### src/rtl/dflop_pkg.sv
// Shared defaults, counter-width helper and output-buffer state encoding
// for the serial deserializer.
package dflop_pkg;

    localparam int DESER_WIDTH_DEF = 8;
    localparam bit MSB_FIRST_DEF   = 1'b1;

    function automatic int cnt_width(input int width);
        return (width <= 2) ? 1 : $clog2(width);
    endfunction

    typedef enum logic {
        BUF_EMPTY = 1'b0,
        BUF_FULL  = 1'b1
    } buf_state_e;

endpackage

### src/rtl/dflop_deser_bit_counter.sv
// Modulo-WIDTH bit counter with enable and synchronous clear; flags the
// position of the final bit of a frame.
module deser_bit_counter
    import dflop_pkg::*;
#(
    parameter int WIDTH = DESER_WIDTH_DEF,
    localparam int CW   = cnt_width(WIDTH)
) (
    input  logic          clk,
    input  logic          rst_n,
    input  logic          inc_i,
    input  logic          clr_i,
    output logic [CW-1:0] cnt_o,
    output logic          last_o
);

    logic [CW-1:0] cnt_q;
    logic [CW-1:0] cnt_d;
    logic          last;

    assign last = (cnt_q == CW'(WIDTH - 1));

    always_comb begin
        cnt_d = cnt_q;
        if (clr_i) begin
            cnt_d = '0;
        end else if (inc_i) begin
            cnt_d = last ? '0 : cnt_q + 1'b1;
        end
    end

    always_ff @(posedge clk or negedge rst_n) begin
        if (!rst_n) begin
            cnt_q <= '0;
        end else begin
            cnt_q <= cnt_d;
        end
    end

    assign cnt_o  = cnt_q;
    assign last_o = last;

endmodule

### src/rtl/dflop_deser.sv
// Serial-to-parallel deserializer with a single-entry ready/valid output
// buffer and a sticky overrun flag for words dropped during a stall.
//
// state     | meaning
// BUF_EMPTY | no unconsumed word, word_valid=0
// BUF_FULL  | word holds an unconsumed word, word_valid=1
module dflop_deser
    import dflop_pkg::*;
#(
    parameter int WIDTH     = DESER_WIDTH_DEF,
    parameter bit MSB_FIRST = MSB_FIRST_DEF,
    localparam int CW       = cnt_width(WIDTH)
) (
    input  logic             clk,
    input  logic             rst_n,
    input  logic             d,
    input  logic             en,
    input  logic             clr,
    output logic [WIDTH-1:0] word,
    output logic             word_valid,
    input  logic             word_ready,
    output logic             overrun,
    output logic [CW-1:0]    bit_cnt
);

    buf_state_e       state_q;
    logic [WIDTH-1:0] shift_q;
    logic [WIDTH-1:0] shift_d;
    logic [WIDTH-1:0] word_q;
    logic             overrun_q;
    logic             accept;
    logic             last_bit;
    logic             complete;

    // clr discards the bit presented with it, so it also blocks completion
    assign accept   = en && !clr;
    assign complete = accept && last_bit;

    deser_bit_counter #(
        .WIDTH (WIDTH)
    ) u_bit_counter (
        .clk    (clk),
        .rst_n  (rst_n),
        .inc_i  (accept),
        .clr_i  (clr),
        .cnt_o  (bit_cnt),
        .last_o (last_bit)
    );

    always_comb begin
        if (MSB_FIRST) begin
            shift_d = {shift_q[WIDTH-2:0], d};
        end else begin
            shift_d = {d, shift_q[WIDTH-1:1]};
        end
    end

    always_ff @(posedge clk or negedge rst_n) begin
        if (!rst_n) begin
            state_q   <= BUF_EMPTY;
            shift_q   <= '0;
            word_q    <= '0;
            overrun_q <= 1'b0;
        end else begin
            if (clr) begin
                shift_q   <= '0;
                overrun_q <= 1'b0;
            end else if (en) begin
                shift_q <= shift_d;
            end

            case (state_q)
                BUF_EMPTY: begin
                    if (complete) begin
                        word_q  <= shift_d;
                        state_q <= BUF_FULL;
                    end
                end
                BUF_FULL: begin
                    // a consume on the completing edge frees the slot for the new word
                    if (complete) begin
                        if (word_ready) begin
                            word_q <= shift_d;
                        end else begin
                            overrun_q <= 1'b1;
                        end
                    end else if (word_ready) begin
                        state_q <= BUF_EMPTY;
                    end
                end
                default: state_q <= BUF_EMPTY;
            endcase
        end
    end

    assign word       = word_q;
    assign word_valid = (state_q == BUF_FULL);
    assign overrun    = overrun_q;

endmodule

### config.mk
export PLATFORM = ihp-sg13g2
export DESIGN_NAME = dflop_deser
export DESIGN_NICKNAME = d
export VERILOG_FILES = /design/src/rtl/dflop_pkg.sv /design/src/rtl/dflop_deser_bit_counter.sv /design/src/rtl/dflop_deser.sv
export SDC_FILE = /design/constraint.sdc
export NUM_CORES = 1
export LEC_CHECK = 0
export CAP_MARGIN = 0
export CORE_AREA = 18 18 81 84
export CTS_BUF_LIST = sg13g2_buf_8 sg13g2_buf_16
export CTS_CLUSTER_SIZE = 7
export DETAILED_ROUTE_END_ITERATION = 10
export DIE_AREA = 0 0 99 102
export DONT_BUFFER_PORTS = 1
export GPL_TIMING_DRIVEN = 0
export SYNTH_ARGS = -nofsm -noshare
export SYNTH_HDL_FRONTEND = slang
export SYNTH_SLANG_ARGS = --single-unit
### constraint.sdc
create_clock -name clk -period 0.9 [get_ports clk]
set_input_delay 0.045 -clock clk [delete_from_list [all_inputs] [get_ports clk]]
set_output_delay 0.045 -clock clk [all_outputs]
set_load 0.005 [all_outputs]
; Yosys cells after proc, flatten, opt, wreduce, memory -nomap -nowiden
; Cells that the tools add are included.
[classes]
n_eq_ne = 4
n_bitwise = 1
add_sub_neg = 1
muxes = 17
reduce_logical = 6
[ops]
columns = cell, n
row1 = two-way mux 8 bit, 3
row2 = case mux 8 bit (2 select lines), 1
row3 = two-way mux 7 bit, 2
row4 = two-way mux 3 bit, 3
row5 = two-way mux 1 bit, 7
row6 = inequality test 2 bit (second input constant), 2
row7 = nonzero test 2 bit, 2
row8 = adder 3 x 1 -> 3 bit (second input constant), 1
row9 = == test 3 bit (second input constant), 1
row10 = AND reduction 3 bit, 1
row11 = logical AND 1 bit, 2
row12 = inequality test 2 x 1 -> 1 bit (second input constant), 1
row13 = case mux 1 bit (2 select lines), 1
row14 = logical NOT 1 bit, 1
row15 = inverter 1 bit, 1
[word_totals]
out_inout_bits = 13
elab_cells = 34
ff_bits = 20
inputBits = 6

; Longest topological paths before layout
; Gate-level depths: netlist (run 1).
[logic_depth]
word_depth = 5
mapped_depth = 3
mapped_depth_nobuf = 3

; Cells and area by module
; Synthesis (run 1) repeated with hierarchy kept, for this count alone.
[hier_totals]
cells_unflattened = 69
hier_area_um2 = 1498.7
[modules_own_cells]
columns = module, seq_area_each_um2, area_per_inst_um2, n_inst, cells_each
row1 = dflop_deser, 832.8, 1257.4, 1, 57
row2 = deser_bit_counter, 147.0, 241.3, 1, 12

; Worst setup path after synthesis (run 1)
; Ideal clock, no wire load.
[synth_timing]
kind = register to register
startpoint = register u_bit_counter.cnt_q[0] (netlist: u_bit_counter.cnt_o[0])
endpoint = register word_q[0] (netlist: word[0])
stages_incl_launch_ff = 4
n_path_buf = 0
period_less_slack_ns = 1.057
slack_ns = -0.157
t_arrival_ns = 0.935
required_time_ns = 0.778
setup_time_ns = 0.122
cell_sequence = dfrbpq_1 -> nand3_1 -> nor4_2 -> mux2_1
[synth_via]
elab_chain_cells = 4
elab_cells_between_ends = 5
classes_between = 3 x eq/ne / 2 x reduce/logical
[synth_rtl]
columns = item, line_no
row1 = start: declaration, dflop_deser_bit_counter.sv:17  ; logic [CW-1:0] cnt_q;
row2 = start signal: assignment, dflop_deser_bit_counter.sv:36  ; cnt_q <= cnt_d;
row3 = == test 3 bit *, dflop_deser_bit_counter.sv:21  ; assign last = (cnt_q == CW'(WIDTH - 1));
row4 = logical AND 1 bit *, dflop_deser.sv:37  ; assign complete = accept && last_bit;
row5 = inequality test 2 bit (no source line) / inequality test 2 x 1 -> 1 bit (equally long branches), -
row6 = AND reduction 3 bit (no source line) *, -
row7 = end signal: assignment, dflop_deser.sv:75  ; word_q <= shift_d;
row8 = end signal: assignment, dflop_deser.sv:83  ; word_q <= shift_d;
row9 = end: declaration, dflop_deser.sv:29  ; logic [WIDTH-1:0] word_q;
; Mark *: on every way between the ends. The rest lies on a longest branch, timed or not.
; A chain may end at the register's enable or synchronous reset.

; Worst setup path in the final report (run 1)
[layout_timing]
startpoint = register u_bit_counter.cnt_q[0] (netlist: u_bit_counter.cnt_o[0])
endpoint = register word_q[6] (netlist: word[6])
; Same word-level chain as after synthesis.

==> out/results.tsv, run 1 <==
stage	metric	value	unit
status	status	complete, but fails checks	
status	violations	setup timing	
pwr	clkPwrFrac	33.3	%
logic_synthesis	syn-num-nets	73	
critical_path	start_kind	register	
critical_path	cp_slowest_stage_delay	0.20	ns
critical_path	crit_type	register to register	
pwr	vdd_drop_max	2.720	mV
drt	drcViolationCount	0	
grt	grt_pass1_wl	3715	um
logic_synthesis	synth_cell_types	15	
clocking	ctsHoldBuffers	0	
logic_synthesis	synth.ff_latch_count	20	
grt	grt_pass1_vias	496	
drt	finalWirelength	2167	um
floorplan	num_io_pins	19	
clocking	clk_latency	0.14	ns
timing	rsz0062_at_grt	true	
clocking	cts_sinks	20	
pwr	combPwrFrac	1.6	%
timing	setup-tns-final	-0.003093	ns
drt	routedWlPerCell	27.78	um
critical_path	critPathArrivalTime	0.92	ns
timing	setup_viol	2	
drt	post_drt_via_cell_ratio	6.115	
critical_path	crit-reg2reg-launch	u_bit_counter.cnt_o[0]$_DFFE_PN0P_	
floorplan	initial_utilization	36.97	%
drt	drtIter0Drc	34	
pwr	p_per_area	1142	mW/mm^2
critical_path	crit_path_end_kind	register	
placed_design	dp.final_hpwl	1617	um
critical_path	r2r_cells	4	
timing	skew	0.001732	ns
floorplan	dieWidth	99	um
clocking	cts_tree	built	
critical_path	required	0.92	ns
critical_path	cp-startpoint	u_bit_counter.cnt_o[0]$_DFFE_PN0P_	
run	maxCapViolCount	0	
placed_design	io_buffers	0	
critical_path	reg2reg_to	word[6]$_DFFE_PN0P_	
cells_and_area	post-route-util	41.40	%
logic_synthesis	netlist_instances	67	
clocking	ctsRootBufferMaster	buf_8	
floorplan	num_rows	17	
cells_and_area	finalInstanceArea	0.001660	sq mm
timing	fmax	1108	MHz
floorplan	dieHeight	102	um
pwr	p_switching	239.5	uW
timing	drv_slew	0	
timing	finalCriticalPeriod	0.9021	ns
clocking	numCtsBuffers	5	
timing	worst_slew_pin_slew	0.1478	ns
cells_and_area	areaGrowthSynthToFinish	12.00	%
placed_design	gp_congestion	0.5093	
critical_path	cp-endpoint	word[6]$_DFFE_PN0P_	
grt	grt_start_max_net_pins	21	
cells_and_area	finalNetCount	84	
floorplan	core	0.004010	sq mm
logic_synthesis	syn_avg_cell_area	22.12	sq um
logic_synthesis	ys.warnings.count	1	
drt	vias	477	
cells_and_area	insertedDiodeCount	0	
cells_and_area	fillers	246	
timing	fanout_violations	0	
timing	setup_ws	-0.002146	ns
timing	timing_hold_violations_final	0	
timing	maxSlewHeadroom	94.11	%
pwr	p_leak	0.1549	uW
floorplan	die_area	0.01010	sq mm
floorplan	taps	0	
critical_path	critPathSlowestCell	dfrbpq_2	
logic_synthesis	ys_seq_area_share	66.10	%
critical_path	r2r_slack	-0.002	ns
clocking	clk_pin_slew	0.03	ns
grt	track_usage	3.557	%
clocking	cts_buffer_depth	2	
pwr	swShare	12.63	%
cells_and_area	layout_common_cells	dfrbpq_1, nand2b_1, nand2_1	
critical_path	critPathMaxFanout	8	
placed_design	post_dp_cell_area	0.001501	sq mm
grt	antenna_found_initial	0	
min_path	min_path_type	input port to async pin	
pwr	finalPower	1896	uW
clocking	cts_resized	0	
drt	drt_pass1_iterations	2	
drt	antenna_left	0	
cells_and_area	drive_gt1_share	11.54	%
cells_and_area	final_common_cell	dfrbpq_1	
clocking	h-tree-depth	2	
grt	gr-total-overflow	0	
pwr	pwr-share-seq	65.0	%
timing	min_period_over_period	100.2	%
logic_synthesis	synth.cell_area	0.001482	sq mm
critical_path	path_cells	nand3_1 -> nor4_2 -> buf_8 -> mux2_1	
pwr	p_int	1657	uW
[cell type report]
type                    count  area, sq um  share of cell area (%)
flip-flops and latches     20        983.4                   59.23
plain buffers               2        14.52                  0.8743
clock inverters             2        10.89                  0.6557
repair buffers              4        45.36                   2.732
inverters                   1        5.443                  0.3279
multi-input cells          44        482.6                   29.07
clock buffers               5        117.9                   7.104
[registers in the layout, indices dropped and copies added (netlist names)]
signal,flops
overrun,1
shift_q,7
u_bit_counter.cnt_o,3
word,8
word_valid,1
[per-layer routing]
layer | wire length (um) | up-vias | track usage, %
Metal1 | - | 266 | -
Metal4 | 2 | 0 | 0
Metal3 | 1025 | 2 | 5.871
Metal5 | 0 | - | 0
Metal2 | 1139 | 209 | 8.604
[power groups by stage]
| stage | Combinational, uW | Clock, uW | Sequential (uW) |
|---|---|---|---|
| 2_1_floorplan | 25.1 | 0 | 1240 |
| 3_3_place_gp | 28.1 | 0 | 1240 |
| 3_5_place_dp | 30.3 | 0 | 1240 |
| 4_1_cts | 30.9 | 648 | 1230 |
| 5_1_grt | 34.3 | 688 | 1230 |
| 6_report | 30.7 | 632 | 1230 |
[worst min path at each step]
stage / depth (start not counted) / to / slack [ns] / startpoint
final: 0 / word_valid$_DFF_PN0_ / 0.006 / rst_n
after global placement: 0 / word_valid$_DFF_PN0_ / 0.15 / rst_n
after global routing: 0 / overrun$_DFF_PN0_ / 0.002 / rst_n
after floorplan: 0 / overrun$_DFF_PN0_ / 0.14 / rst_n
after CTS: 0 / word_valid$_DFF_PN0_ / 0.008 / rst_n
after detailed placement: 0 / overrun$_DFF_PN0_ / 0.15 / rst_n
[cells by family (layout without fill, tap and decap cells)]
family          after synthesis  in the layout  synth area share (%)
flops                        20             20                 66.10
mux                           8              8                 9.792
buf+inv                       3             14                 1.346
compound gates                8              8                 4.896
xor+xnor                      3              3                 2.938
simple gates                 25             25                 14.93
[synthesized netlist by cell type]
cell type	number	area, sq um
nor2_1	3	21.77
nor4_2	1	21.77
o21ai_1	1	9.072
a21oi_1	7	63.50
or3_1	1	12.70
dfrbpq_1	20	979.8
xor2_1	1	14.52
nor2b_1	1	9.072
inv_1	1	5.443
buf_1	2	14.52
nand3_1	1	9.072
nand2_1	9	65.32
xnor2_1	2	29.03
nand2b_1	9	81.65
mux2_1	8	145.2
[critical path: cells and delay by family (launching register included)]
kind | cells | cell delay, ns
flip-flops | 1 | 0.20
multiplexers | 1 | 0.16
buffers and inverters | 1 | 0.13
AND/OR/NAND/NOR | 2 | 0.29
[per-stage QoR]
step,setup WS [ns],std cells,hold slack (ns)
finish,-0.002146,78,0.005965
global route,-0.08917,78,0.001882
CTS,-0.02828,78,0.008021
detailed placement,-0.3551,69,0.1530
global placement,-0.3147,67,0.1506
floorplan,-0.1411,67,0.1420
[repair_timing]
item / CTS / global route
pin swaps: 2 / 2
hold endpoints to repair: 0 / 0
setup buffers: 2 / 0
endpoints found under the setup margin: 8 / 8
cloned: 0 / 0
Power figures use the tool's default switching activity.
==> inputs of run 2 (changes only) <==
CELL_PAD_IN_SITES_DETAIL_PLACEMENT = 2   (was default)
CELL_PAD_IN_SITES_GLOBAL_PLACEMENT = 2   (was default)
CORE_AREA = default   (was 18 18 81 84)
CORE_UTILIZATION = 37   (was default)
DIE_AREA = default   (was 0 0 99 102)
PLACE_DENSITY_LB_ADDON = 0.1   (was default)
==> out/results.tsv, run 2 (synthesis results as in run 1) <==
stage	metric	value	unit
status	status	complete, but fails checks	
status	violations	setup timing	
clocking	cts_sinks	20	
cells_and_area	areaGrowthSynthToFinish	15.67	%
floorplan	core	0.003803	sq mm
pwr	vdd_drop_max	6.251	mV
timing	setup_ws	-0.02095	ns
drt	wl_metal3	1167	um
cells_and_area	drive_gt1_share	10.98	%
pwr	p_per_area	1129	mW/mm^2
drt	drt_pass1_iterations	3	
cells_and_area	insertedDiodeCount	0	
grt	antenna_found_initial	0	
cells_and_area	fillers	244	
placed_design	dp.final_hpwl	1647	um
grt	grt_pass1_vias	586	
grt	track_usage	3.998	%
drt	antenna_left	0	
placed_design	gp_congestion	0.4596	
critical_path	crit_type	register to register	
cells_and_area	stdcell_count	82	
critical_path	reg2reg_to	word[3]$_DFFE_PN0P_	
clocking	cts_resized	0	
floorplan	num_rows	16	
drt	metal2_length	1285	um
timing	maxSlewHeadroom	92.99	%
drt	drtIter0Drc	25	
floorplan	taps	0	
critical_path	crit_family	simple AND/OR/NAND/NOR gates	
clocking	h-tree-depth	2	
floorplan	die_area	0.009662	sq mm
cells_and_area	layout_common_cells	dfrbpq_1, nand2b_1, nand2_1	
placed_design	io_buffers	0	
critical_path	path_cells	nand3_1 -> nor4_2 -> buf_8 -> mux2_1	
clocking	ctsRootBufferMaster	buf_8	
drt	routedWlPerCell	30.18	um
critical_path	required	0.92	ns
critical_path	r2r_slack	-0.02	ns
drt	metal4_length	22	um
drt	drcViolationCount	0	
grt	grt_start_max_net_pins	21	
placed_design	place_inst	69	
critical_path	crit_path_end_kind	register	
drt	finalWirelength	2475	um
floorplan	num_io_pins	19	
timing	min_period_over_period	102.3	%
critical_path	critPathArrivalTime	0.94	ns
timing	fmax	1086	MHz
grt	grt_pass1_wl	3794	um
timing	rsz0062_at_grt	true	
timing	setup_viol	8	
critical_path	critPathMaxFanout	8	
critical_path	r2r_cells	4	
timing	fanout_violations	0	
clocking	clk_pin_slew	0.03	ns
drt	post_drt_via_cell_ratio	6.146	
clocking	clk_latency	0.14	ns
cells_and_area	finalNetCount	87	
timing	skew	0.003908	ns
critical_path	cp_slowest_stage_delay	0.20	ns
min_path	min_path_type	input port to async pin	
timing	worst_slew_pin_slew	0.1759	ns
clocking	numCtsBuffers	5	
critical_path	crit_buf_inv	1	
cells_and_area	largest_register_ffs	8	
timing	timing_hold_violations_final	0	
cells_and_area	final_common_cell	dfrbpq_1	
floorplan	initial_utilization	38.98	%
critical_path	crit-reg2reg-launch	u_bit_counter.cnt_o[0]$_DFFE_PN0P_	
clocking	cts_tree	built	
timing	finalCriticalPeriod	0.9209	ns
pwr	p_leak	0.1367	uW
drt	vias	504	
critical_path	start_kind	register	
run	maxCapViolCount	0	
clocking	cts_buffer_depth	2	
floorplan	dieHeight	98.30	um
timing	whs	0.001765	ns
grt	gr-total-overflow	0	
floorplan	dieWidth	98.30	um
timing	drv_slew	0	
critical_path	critPathSlowestCell	dfrbpq_2	
==> run 2: worst max-delay path by stage <==
stage | start | endpoint | slack, ns | cells after the start
2_1_floorplan | u_bit_counter.cnt_o[1]$_DFFE_PN0P_ | word[0]$_DFFE_PN0P_ | -0.14 | 3
3_5_place_dp | u_bit_counter.cnt_o[1]$_DFFE_PN0P_ | word[2]$_DFFE_PN0P_ | -0.39 | 3
6_report | u_bit_counter.cnt_o[0]$_DFFE_PN0P_ | word[3]$_DFFE_PN0P_ | -0.02 | 4
3_3_place_gp | u_bit_counter.cnt_o[0]$_DFFE_PN0P_ | word[3]$_DFFE_PN0P_ | -0.35 | 3
4_1_cts | u_bit_counter.cnt_o[1]$_DFFE_PN0P_ | word[0]$_DFFE_PN0P_ | -0.04 | 4
5_1_grt | u_bit_counter.cnt_o[0]$_DFFE_PN0P_ | word[3]$_DFFE_PN0P_ | -0.08 | 4
==> run 2: routing by layer <==
metal	GRT usage [%]	part of all wire, %	vias to the layer above
Metal2	8.973	52	232
Metal3	7.195	47	2
Metal5	0	0	-
Metal1	-	-	270
Metal4	0	0.89	0
==> run 2: final cells by class <==
cell class | instances | area (sq um) | area share (%)
clock inverters | 3 | 16.33 | 0.9524
plain buffers | 2 | 14.52 | 0.8466
multi-input cells | 44 | 482.6 | 28.15
inverters | 1 | 5.443 | 0.3175
repair buffers | 7 | 94.35 | 5.503
clock buffers | 5 | 117.9 | 6.878
flip-flops and latches | 20 | 983.4 | 57.35
==> run 2: what timing repair did <==
action | 4_1_cts | 5_1_grt
endpoints found under the setup margin | 8 | 8
pin swaps | 2 | 2
endpoints found under the hold margin | 0 | 3
setup buffers | 2 | 0
hold buffers | 0 | 3
==> run 2: through the flow <==
stage | setup TNS, ns | cell area (sq um) | power [uW] | utilization [%] | setup WS, ns
2_1_floorplan | -1.129 | 1486 | 1265 | - | -0.1411
3_3_place_gp | -2.796 | 1486 | 1273 | 39.07 | -0.3536
3_5_place_dp | -3.073 | 1501 | 1276 | 39.46 | -0.3877
4_1_cts | -0.2842 | 1666 | 1942 | 43.80 | -0.03889
5_1_grt | -0.5947 | 1715 | 2008 | 45.09 | -0.08300
6_report | -0.1364 | 1715 | 1936 | 45.09 | -0.02095
==> run 2: where the power goes <==
group,internal (uW),switching (uW)
logic,24.4,17.7
registers,1220,8.37
clock network,419,243
total,1670,269
==> run 2: worst reg2reg max path, stage by stage, from the launching register on <==
cell and delay, ns:
dfrbpq_2 0.20, nand3_1 0.14, nor4_2 0.18, buf_8 0.13, mux2_1 0.16
==> inputs of run 3 (changes only) <==
ABC_AREA = 1   (was default)
CORE_UTILIZATION = 35   (was 37)
SKIP_LAST_GASP = 1   (was default)
==> out/results.tsv, run 3 <==
stage	metric	value	unit
drt	antenna_left	0	
critical_path	reg2reg_to	word[6]$_DFFE_PN0P_	
grt	track_usage	4.564	%
logic_synthesis	synth_top_cells_by_count	nand2_1, dfrbpq_1, inv_1	
critical_path	path_cells	nand2_2 -> nor2b_2 -> buf_8 -> nand3_1 -> buf_4 -> nand2_1 -> nand2_1	
drt	finalWirelength	3292	um
logic_synthesis	synth_cell_types	15	
timing	fanout_violations	1	
logic_synthesis	synth_area_leader_cell	dfrbpq_1	
drt	post_drt_via_cell_ratio	5.705	
logic_synthesis	synth.area.top_cells	dfrbpq_1, nand2_1, o21ai_1	
critical_path	cp-startpoint	u_bit_counter.cnt_o[1]$_DFFE_PN0P_	
logic_synthesis	synth.most_common_cell	nand2_1	
critical_path	critPathMaxFanout	8	
critical_path	crit_type	register to register	
timing	min_period_over_period	95.42	%
pwr	vdd_drop_max	5.306	mV
clocking	clk_latency	0.14	ns
grt	grt_pass1_vias	705	
placed_design	dp.final_hpwl	2184	um
critical_path	r2r_cells	7	
logic_synthesis	syn_avg_cell_area	17.01	sq um
floorplan	num_io_pins	19	
clocking	numCtsBuffers	5	
min_path	min_path_type	input port to register	
critical_path	crit-reg2reg-launch	u_bit_counter.cnt_o[1]$_DFFE_PN0P_	
run	maxCapViolCount	0	
timing	timing_hold_violations_final	0	
cells_and_area	final_common_cell	nand2_1	
timing	skew	0.003680	ns
clocking	ctsRootBufferMaster	buf_8	
logic_synthesis	synth.ff_latch_count	20	
floorplan	num_rows	17	
critical_path	critical_path.most_common_cell	nand2_1	
logic_synthesis	synth_top_area_share	61.93	%
critical_path	critPathArrivalTime	0.88	ns
floorplan	initial_utilization	36.90	%
logic_synthesis	synth_ff_type	dfrbpq_1	
placed_design	place_inst	98	
grt	gr-total-overflow	0	
clocking	cts_tree	built	
cells_and_area	insertedDiodeCount	0	
timing	finalCriticalPeriod	0.8587	ns
logic_synthesis	syn-num-nets	99	
placed_design	gp_congestion	0.4772	
status	status	complete, but fails checks	
cells_and_area	finalNetCount	120	
drt	drtIter0Drc	20	
clocking	cts_buffer_depth	2	
timing	drv_slew	0	
drt	routedWlPerCell	29.39	um
placed_design	io_buffers	0	
drt	drt_pass1_iterations	4	
grt	grt_pass1_wl	4939	um
pwr	p_leak	0.1560	uW
drt	vias	639	
clocking	h-tree-depth	2	
critical_path	crit_path_end_kind	register	
cells_and_area	drive_gt1_share	19.64	%
cells_and_area	fillers	289	
critical_path	start_kind	register	
clocking	clk_pin_slew	0.03	ns
cells_and_area	largest_register_ffs	8	
drt	metal4_length	6	um
logic_synthesis	synth.cell_area	0.001582	sq mm
floorplan	taps	0	
cells_and_area	layout_common_cells	nand2_1, dfrbpq_1, inv_1	
logic_synthesis	ys.warnings.count	1	
drt	wl_metal3	1384	um
timing	worst_slew_pin_slew	0.3284	ns
critical_path	r2r_slack	0.04	ns
clocking	cts_sinks	20	
critical_path	required	0.93	ns
grt	grt_start_max_net_pins	21	
cells_and_area	stdcell_count	112	
drt	metal2_length	1900	um
critical_path	cp-endpoint	word[6]$_DFFE_PN0P_	
floorplan	dieHeight	102.2	um
timing	maxSlewHeadroom	86.90	%
timing	rsz0062_at_grt	true	
pwr	p_per_area	1033	mW/mm^2
timing	setup_viol	0	
timing	fmax	1164	MHz
timing	setup-tns-final	0	ns
floorplan	core	0.004287	sq mm
critical_path	cp_slowest_stage_delay	0.20	ns
logic_synthesis	ys_seq_area_share	61.93	%
floorplan	die_area	0.01045	sq mm
status	violations	fanout limit	
floorplan	dieWidth	102.2	um
grt	antenna_found_initial	0	
drt	drcViolationCount	0	
logic_synthesis	netlist_instances	93	
cells_and_area	post-route-util	43.72	%
critical_path	critPathSlowestCell	dfrbpq_2	
cells_and_area	areaGrowthSynthToFinish	18.46	%
run 3: cell types whose count changed in the layout (fill, tap and decap cells not counted), moves of 4 or more:
cell / change
nand2_1: +18
inv_1: +9
nand2b_1: -9
o21ai_1: +9
mux2_1: -8
nand4_1: +8
a21oi_1: -6
buf_2: +4
nand2_2: +4
run 3: stage by stage:
stage          power (uW)  setup slack, ns  instance area (sq um)  hold WS [ns]
2_1_floorplan        1261           0.1161                   1582        0.1037
3_3_place_gp         1270         -0.04628                   1582        0.1101
3_5_place_dp         1276          -0.1762                   1618        0.1134
4_1_cts              1924         0.005146                   1804     0.0004055
5_1_grt              1997         -0.04747                   1874       0.01404
6_report             1936          0.04125                   1874       0.02067
run 3: cells by family (layout without fill, tap and decap cells):
family	count (synthesis)	after routing	share of synthesized area (%)
AND/OR/NAND/NOR	45	45	23.97
AO/OA/AOI/OAI	11	11	6.307
flip-flops	20	20	61.93
buffers and inverters	17	36	7.798
run 3: area by class of cell:
type                            instances  area (sq um)  area share, %
Inverter                               14         78.02          4.163
Clock buffer                            5         117.9          6.292
Multi-Input combinational cell         56         486.3          25.94
Sequential cell                        20         985.2          52.57
Buffer                                  3         45.36          2.420
Timing Repair Buffer                   14         161.5          8.616
run 3: repair_timing:
action / in CTS / in global routing
setup endpoints to repair: 10 / 10
hold endpoints to repair: 1 / 11
setup buffers: 4 / 2
hold buffers: 1 / 3
gates resized for setup: 6 / 5
pin swaps: 1 / 1
run 3: worst min-delay path by stage:
| stage | slack (ns) | cells past startpoint | end | start |
|---|---|---|---|---|
| 6_report | 0.02 | 2 | word[0]$_DFFE_PN0P_ | d |
| 5_1_grt | 0.01 | 2 | word[0]$_DFFE_PN0P_ | d |
| 4_1_cts | 0.0004 | 0 | shift_q[3]$_DFFE_PN0P_ | rst_n |
| 3_5_place_dp | 0.11 | 1 | u_bit_counter.cnt_o[2]$_DFFE_PN0P_ | clr |
| 3_3_place_gp | 0.11 | 1 | u_bit_counter.cnt_o[2]$_DFFE_PN0P_ | clr |
| 2_1_floorplan | 0.10 | 1 | u_bit_counter.cnt_o[2]$_DFFE_PN0P_ | clr |
run 3: per-layer routing:
layer	vias to the layer above	share of wire [%]	global-route usage, %
Metal1	356	-	-
Metal2	281	58	11.86
Metal3	2	42	7.057
Metal4	0	0.18	0
Metal5	-	0	0
run 3: worst max-delay path, delay by kind of cell, from the launching register on:
family	cells	cell delay, ns
buffers and inverters	2	0.22
and+or+nand+nor	5	0.33
DFF	1	0.20
run 3: power by group:
| group | switching (uW) | total (uW) | internal, uW |
|---|---|---|---|
| registers | 8.14 | 1230 | 1220 |
| logic | 38.2 | 61.5 | 23.3 |
| clock network | 236 | 645 | 409 |
